--- config.mk ---
export PLATFORM = asap7
export DESIGN_NAME = cal_basis_sampler
export DESIGN_NICKNAME = d
export VERILOG_FILES = /design/src/rtl/cal_basis_sampler_pkg.sv /design/src/rtl/cal_basis_sampler_adc_channel_avg.sv /design/src/rtl/cal_basis_sampler.sv
export SDC_FILE = /design/constraint.sdc
export NUM_CORES = 1
export LEC_CHECK = 0
export BUFFER_PORTS_ARGS = -buffer_cell BUFx2_ASAP7_75t_R
export CAP_MARGIN = 20
export CORE_ASPECT_RATIO = 2
export CORE_MARGIN = 1.2
export CORE_UTILIZATION = 54
export CORNER = BC
export CTS_CLUSTER_SIZE = 24
export DETAILED_ROUTE_END_ITERATION = 10
export PLACE_DENSITY_LB_ADDON = 0.08
export SKIP_CTS_REPAIR_TIMING = 1
export SLEW_MARGIN = 25
export SYNTH_ARGS = -nofsm -noshare
export SYNTH_HDL_FRONTEND = slang
export SYNTH_HIERARCHICAL = 1
export SYNTH_MINIMUM_KEEP_SIZE = 0
export SYNTH_SLANG_ARGS = --single-unit
export TNS_END_PERCENT = 100
--- constraint.sdc ---
# times in ps, capacitances in fF
create_clock -name clk -period 235 [get_ports clk]
set_input_delay 23.5 -clock clk [delete_from_list [all_inputs] [get_ports clk]]
set_output_delay 23.5 -clock clk [all_outputs]
set_load 0.5 [all_outputs]
--- src/rtl/cal_basis_sampler_pkg.sv ---
// Shared types and defaults for the basis-sweep calibration sampler.
package cal_basis_sampler_pkg;

  typedef enum logic [2:0] {
    IDLE,
    APPLY,
    SETTLE,
    SAMPLE,
    EMIT,
    DONE
  } cal_sampler_state_t;

  localparam int unsigned CAL_NUM_INPUTS    = 2;
  localparam int unsigned CAL_NUM_OUTPUTS   = 2;
  localparam int unsigned CAL_DATA_WIDTH    = 16;
  localparam int unsigned CAL_ADC_WIDTH     = 12;
  localparam int unsigned CAL_SETTLE_CYCLES = 16;
  localparam int unsigned CAL_AVG_LOG2      = 3;
  localparam int unsigned CAL_AVG_SAMPLES   = 8;

  localparam logic [15:0] Q1_15_ONE = 16'h7FFF;

endpackage

--- src/rtl/cal_basis_sampler_adc_channel_avg.sv ---
// One ADC channel: running sum, shift-average of the sum including the current beat, rail detect.
module adc_channel_avg
  import cal_basis_sampler_pkg::*;
#(
  parameter int unsigned ADC_WIDTH = CAL_ADC_WIDTH,
  parameter int unsigned AVG_LOG2  = CAL_AVG_LOG2
) (
  input  logic                 clk,
  input  logic                 rst_n,
  input  logic                 clr,
  input  logic                 en,
  input  logic [ADC_WIDTH-1:0] data,
  output logic [ADC_WIDTH-1:0] avg_c,
  output logic                 sat_c
);

  localparam int unsigned ACC_W = ADC_WIDTH + AVG_LOG2;

  logic [ACC_W-1:0] acc_q;
  logic [ACC_W-1:0] sum_c;

  assign sum_c = acc_q + ACC_W'(data);
  assign avg_c = ADC_WIDTH'(sum_c >> AVG_LOG2);
  assign sat_c = (data == '0) || (data == '1);

  always_ff @(posedge clk or negedge rst_n) begin
    if (!rst_n) begin
      acc_q <= '0;
    end else if (clr) begin
      acc_q <= '0;
    end else if (en) begin
      acc_q <= sum_c;
    end
  end

endmodule

--- src/rtl/cal_basis_sampler.sv ---
// Basis-sweep sampler: applies one-hot basis vectors, settles, averages ADC beats, streams columns.
module cal_basis_sampler
  import cal_basis_sampler_pkg::*;
#(
  parameter int unsigned N_IN          = CAL_NUM_INPUTS,
  parameter int unsigned N_OUT         = CAL_NUM_OUTPUTS,
  parameter int unsigned DATA_WIDTH    = CAL_DATA_WIDTH,
  parameter int unsigned ADC_WIDTH     = CAL_ADC_WIDTH,
  parameter int unsigned SETTLE_CYCLES = CAL_SETTLE_CYCLES,
  parameter int unsigned AVG_LOG2      = CAL_AVG_LOG2,
  parameter int unsigned COL_W         = (N_IN > 1) ? $clog2(N_IN) : 1
) (
  input  logic                        clk,
  input  logic                        rst_n,
  input  logic                        start,
  input  logic                        abort,
  output logic                        busy,
  output logic                        done,
  output logic [N_IN*DATA_WIDTH-1:0]  x_drive,
  output logic                        x_valid,
  input  logic [N_OUT*ADC_WIDTH-1:0]  adc_data,
  input  logic                        adc_valid,
  output logic [N_OUT*ADC_WIDTH-1:0]  meas_data,
  output logic [COL_W-1:0]            meas_col,
  output logic                        meas_valid,
  input  logic                        meas_ready,
  output logic                        sat_flag
);

  localparam int unsigned SETTLE_W = (SETTLE_CYCLES > 1) ? $clog2(SETTLE_CYCLES) : 1;
  localparam int unsigned BEAT_W   = AVG_LOG2 + 1;
  localparam logic [SETTLE_W-1:0] SETTLE_LAST = SETTLE_W'(SETTLE_CYCLES - 1);
  localparam logic [BEAT_W-1:0]   BEAT_LAST   = BEAT_W'((1 << AVG_LOG2) - 1);
  localparam logic [COL_W-1:0]    LAST_COL    = COL_W'(N_IN - 1);

  cal_sampler_state_t state_q, state_d;
  logic [COL_W-1:0]    col_q, col_d;
  logic [SETTLE_W-1:0] settle_q, settle_d;
  logic [BEAT_W-1:0]   beat_q, beat_d;

  logic                       busy_d, done_d, x_valid_d, meas_valid_d, sat_d;
  logic [N_IN*DATA_WIDTH-1:0] x_drive_d;
  logic [N_OUT*ADC_WIDTH-1:0] meas_data_d;
  logic [COL_W-1:0]           meas_col_d;

  logic                       acc_clr_c, acc_en_c;
  logic [N_OUT*ADC_WIDTH-1:0] avg_c;
  logic [N_OUT-1:0]           sat_lane_c;

  for (genvar j = 0; j < N_OUT; j++) begin : g_chan
    adc_channel_avg #(
      .ADC_WIDTH(ADC_WIDTH),
      .AVG_LOG2 (AVG_LOG2)
    ) u_avg (
      .clk  (clk),
      .rst_n(rst_n),
      .clr  (acc_clr_c),
      .en   (acc_en_c),
      .data (adc_data[j*ADC_WIDTH +: ADC_WIDTH]),
      .avg_c(avg_c[j*ADC_WIDTH +: ADC_WIDTH]),
      .sat_c(sat_lane_c[j])
    );
  end

  // Next state plus next value of every registered output.
  always_comb begin
    state_d     = state_q;
    col_d       = col_q;
    settle_d    = settle_q;
    beat_d      = beat_q;
    sat_d       = sat_flag;
    meas_data_d = meas_data;
    acc_clr_c   = 1'b0;
    acc_en_c    = 1'b0;

    case (state_q)
      IDLE: begin
        if (start) begin
          state_d = APPLY;
          col_d   = '0;
          sat_d   = 1'b0;
        end
      end
      APPLY: begin
        settle_d = '0;
        state_d  = SETTLE;
      end
      SETTLE: begin
        if (settle_q == SETTLE_LAST) begin
          state_d = SAMPLE;
        end else begin
          settle_d = settle_q + SETTLE_W'(1);
        end
      end
      SAMPLE: begin
        if (adc_valid) begin
          acc_en_c = 1'b1;
          if (|sat_lane_c) begin
            sat_d = 1'b1;
          end
          if (beat_q == BEAT_LAST) begin
            beat_d      = '0;
            acc_clr_c   = 1'b1;
            meas_data_d = avg_c;
            state_d     = EMIT;
          end else begin
            beat_d = beat_q + BEAT_W'(1);
          end
        end
      end
      EMIT: begin
        if (meas_ready) begin
          if (col_q == LAST_COL) begin
            state_d = DONE;
          end else begin
            col_d   = col_q + COL_W'(1);
            state_d = APPLY;
          end
        end
      end
      DONE: begin
        state_d = IDLE;
      end
      default: begin
        state_d = IDLE;
      end
    endcase

    // Abort wins over everything, including a start in IDLE; sat_flag is kept.
    if (abort) begin
      state_d   = IDLE;
      col_d     = '0;
      settle_d  = '0;
      beat_d    = '0;
      sat_d     = sat_flag;
      acc_en_c  = 1'b0;
      acc_clr_c = 1'b1;
    end

    busy_d       = state_d inside {APPLY, SETTLE, SAMPLE, EMIT};
    done_d       = (state_d == DONE);
    x_valid_d    = busy_d;
    meas_valid_d = (state_d == EMIT);
    meas_col_d   = meas_valid_d ? col_d : '0;
    if (!meas_valid_d) begin
      meas_data_d = '0;
    end

    x_drive_d = '0;
    if (busy_d) begin
      for (int k = 0; k < N_IN; k++) begin
        if (col_d == COL_W'(k)) begin
          x_drive_d[k*DATA_WIDTH +: DATA_WIDTH] = DATA_WIDTH'(Q1_15_ONE);
        end
      end
    end
  end

  always_ff @(posedge clk or negedge rst_n) begin
    if (!rst_n) begin
      state_q    <= IDLE;
      col_q      <= '0;
      settle_q   <= '0;
      beat_q     <= '0;
      busy       <= 1'b0;
      done       <= 1'b0;
      x_drive    <= '0;
      x_valid    <= 1'b0;
      meas_data  <= '0;
      meas_col   <= '0;
      meas_valid <= 1'b0;
      sat_flag   <= 1'b0;
    end else begin
      state_q    <= state_d;
      col_q      <= col_d;
      settle_q   <= settle_d;
      beat_q     <= beat_d;
      busy       <= busy_d;
      done       <= done_d;
      x_drive    <= x_drive_d;
      x_valid    <= x_valid_d;
      meas_data  <= meas_data_d;
      meas_col   <= meas_col_d;
      meas_valid <= meas_valid_d;
      sat_flag   <= sat_d;
    end
  end

endmodule

==> summary.md <==
| Metric | Value |
|---|---|
| Async set or reset register ratio after synthesis | `100%` |
| First-pass GRT wire length | `3.42 mm` |
| WP data required | `270 ps` |
| Post-route ant nets | `0` |
| Die area | `238 sq um` |
| R2r setup slk | `-9 ps` |
| Core area | `164 sq um` |
| Top FF cell, synth | `DFFASRHQNx1` |
| Final period util | `104%` |
| GP Congestion | `0.573` |
| Crit end category | `flip-flop` |
| Critical R2R Launch | `g_chan[1].u_avg/acc_q[0]$_DFFE_PN0P_` |
| Remaining global-route overflow | `0` |
| Slowest CP cell | `DFFASRHQNx1` |
| Critical path launch point type | `flip-flop` |
| Seq/Total Area, Yosys | `30.8%` |
| Critical path class | `flip-flop to flip-flop` |
| DR vias | `7143` |
| H-tree depth | `3` |
| Initial core utilization | `54.8%` |
| Final clock skew | `3.18 ps` |
| CTS max path bufs | `2` |
| Dpl cell area | `106 sq um` |
| Pwr/cell area | `8000 nW/um^2` |
| WL M3 | `1.38 mm` |
| Wire length per cell | `2.15 um` |
| ANT cells | `0` |
| Max cap viols | `0` |
| DR top layer | `M5` |
| Largest stage delay on the critical path | `44 ps` |
| Syn avg cell area | `0.130 sq um` |
| WL M2 | `623 um` |
| Nets@finish | `928` |
| Max IR drop VDD | `3.88 mV` |
| Worst-margin pin slew | `133 ps` |
| Max-slew violation count | `0` |
| Final setup vio count | `13` |
| Share of cells above drive strength 1 | `42.3%` |
| Non-filler cells, final | `1033` |
| Max Fclk | `4100 MHz` |
| Unrepaired setup endpoints after global routing | `true` |
| Yosys warnings | `34` |
| #FFs+latches synth | `73` |
| Post-synthesis cell count | `692` |
| Number of vias per cell | `6.91` |
| Worst-Skew Late Latency | `48 ps` |
| Status | `finished, violations left` |
| R2R Path End | `meas_data[17]$_DFFE_PN0P_` |
| Num ports | `92` |
| First-pass detailed-route iteration total | `4` |
| Hold Crit Class | `input port to asynchronous set/reset pin` |
| Reg2reg path depth | `10` |
| Row cnt | `67` |
| Worst EP arrival | `279 ps` |
| Final Hold Vio Count | `0` |
| M4 WL post-DR | `139 um` |
| Die Width | `11.5 um` |
| Failing checks | `negative setup slack` |
| Vias in the first global route | `6903` |
| Die H | `20.6 um` |
| Pin count of the biggest net entering global routing | `74` |
| Layout area overhead | `21.1%` |
| Static Leakage | `0.0687 uW` |
| Period minus WS final | `244 ps` |
| Clock-pin slew on the worst setup and hold paths | `17 ps` |
| Commonest non-fill, non-tap cells in the layout | `BUFx2, INVx1, BUFx3, DFFASRHQNx1, TIEHIx1` |
| Post-Route WL | `2.22 mm` |
| Most common cell after layout, fill and taps aside | `BUFx2` |
| Total GRT Usage | `11.1%` |
| CP delay by family, top | `compound AO/OA/AOI/OAI gates` |
| Final HPWL DP | `1.72 mm` |
| Worst setup margin | `-8.90 ps` |
| CTS tree | `built` |
| DRC viols | `0` |
| Relative slew slack | `58.5%` |
| Synth cell types | `43` |
| Root Buffer | `BUFx4` |
| Buffers on Ports | `89` |
| WP buf/inv | `2` |
| Crit path max fanout | `5` |
| Mapped cell area | `89.9 sq um` |
| CTS Sinks | `73` |
| Post-route cell area | `109 sq um` |
| Count of placed standard cells including taps | `1005` |
| CTS Buf Count | `9` |
| DR iter-0 viols | `172` |
| CP cell instances | `INVx1 -> AND2x2 -> FAx1 -> INVx1 -> MAJx2 -> OA211x2 -> OAI21x1 -> AND2x2 -> XNOR2x2 -> OA211x2` |
[sequential cells by signal, indices dropped and copies added (netlist names), 2 cells and up]
signal,cells
beat_q,4
g_chan.u_avg/acc_q,30
meas_data,24
settle_q,4
state_q,3
x_drive,2
[stage by stage]
step / TNS [ps] / setup WS (ps) / util [%] / power (uW) / hold WS [ps]
2_1_floorplan: -72.2 / -10.1 / - / 474 / 6.60
6_report: -79.6 / -8.90 / 66.4 / 871 / 3.91
3_5_place_dp: -138 / -17.3 / 64.3 / 542 / 37.2
3_3_place_gp: -91.9 / -14.0 / 64.3 / 540 / 36.5
4_1_cts: -190 / -20.8 / 65.3 / 870 / -16.7
5_1_grt: -179 / -15.2 / 66.4 / 898 / 2.79
[worst reg2reg max path: cells and delay by family (launching register included)]
| kind | cells | stage delay [ps] |
|---|---|---|
| xor+xnor | 1 | 20 |
| flops | 1 | 44 |
| fa+ha+maj | 2 | 41 |
| simple gates | 2 | 38 |
| buf+inv | 2 | 19 |
| compound gates | 3 | 69 |
[cell type report]
class	instances	area, sq um
tie cells	75	3.28
clock inverters	2	0.146
inverters	92	4.05
well taps	134	3.91
multi-input cells	461	53.0
repair buffers	184	15.3
clock buffers	12	1.50
fillers	921	55.2
flip-flops and latches	73	27.7
[synth_stat cells (7+ instances only)]
master,count,area [sq um]
DFFASRHQNx1,73,27.7
OR2x2,11,0.962
MAJx2,8,1.05
OA211x2,50,5.83
NAND3x1,8,1.28
BUFx2,47,3.43
OAI21x1,17,1.98
NAND2x1,33,2.89
INVx1,92,4.02
AO21x1,60,5.25
AND3x1,18,1.57
AOI21x1,19,2.22
OR4x1,7,0.714
XOR2x2,16,2.57
OR3x1,28,2.45
AND2x2,32,2.80
AND4x1,18,1.84
NOR2x1,26,2.27
NOR3x1,7,1.12
XNOR2x2,23,3.69
AO221x1,10,1.46
OA21x2,14,1.43
BUFx6f,13,1.90
XNOR2x1,10,1.75
[cells by family after synthesis]
family	synth area share, %
DFF	30.8
and+or+nand+nor	23.2
buffers and inverters	10.7
other	0.195
adders and majority gates	1.62
AOI/OAI and AO/OA	24.7
xor gates and xnor gates	8.90
[how the worst max path moves through the flow]
stage | startpoint | slack [ps] | depth (start not counted) | endpoint
finish | g_chan[1].u_avg/acc_q[0]$_DFFE_PN0P_ | -9 | 10 | meas_data[17]$_DFFE_PN0P_
global route | g_chan[0].u_avg/acc_q[0]$_DFFE_PN0P_ | -15 | 10 | meas_data[7]$_DFFE_PN0P_
CTS | g_chan[1].u_avg/acc_q[0]$_DFFE_PN0P_ | -21 | 10 | meas_data[23]$_DFFE_PN0P_
detailed placement | g_chan[1].u_avg/acc_q[0]$_DFFE_PN0P_ | -17 | 10 | meas_data[23]$_DFFE_PN0P_
global placement | g_chan[1].u_avg/acc_q[0]$_DFFE_PN0P_ | -14 | 10 | meas_data[23]$_DFFE_PN0P_
floorplan | g_chan[0].u_avg/acc_q[0]$_DFFE_PN0P_ | -10 | 10 | meas_data[5]$_DFFE_PN0P_
[per-layer routing]
layer	GRT usage, %	up-vias
M4	2.18	77
M6	0	0
M3	28.6	393
M7	0	-
M1	-	2683
M2	18.5	3990
M5	3.47	0
[where the power goes]
part / switching [uW] / total, uW / leakage [uW] / internal [uW]
clock: 168 / 331 / 0.00132 / 162
sequential: 10.7 / 290 / 0.00735 / 279
combinational: 134 / 251 / 0.0601 / 117
total: 313 / 871 / 0.0687 / 559
No activity file was read; power rests on OpenSTA's default activity.
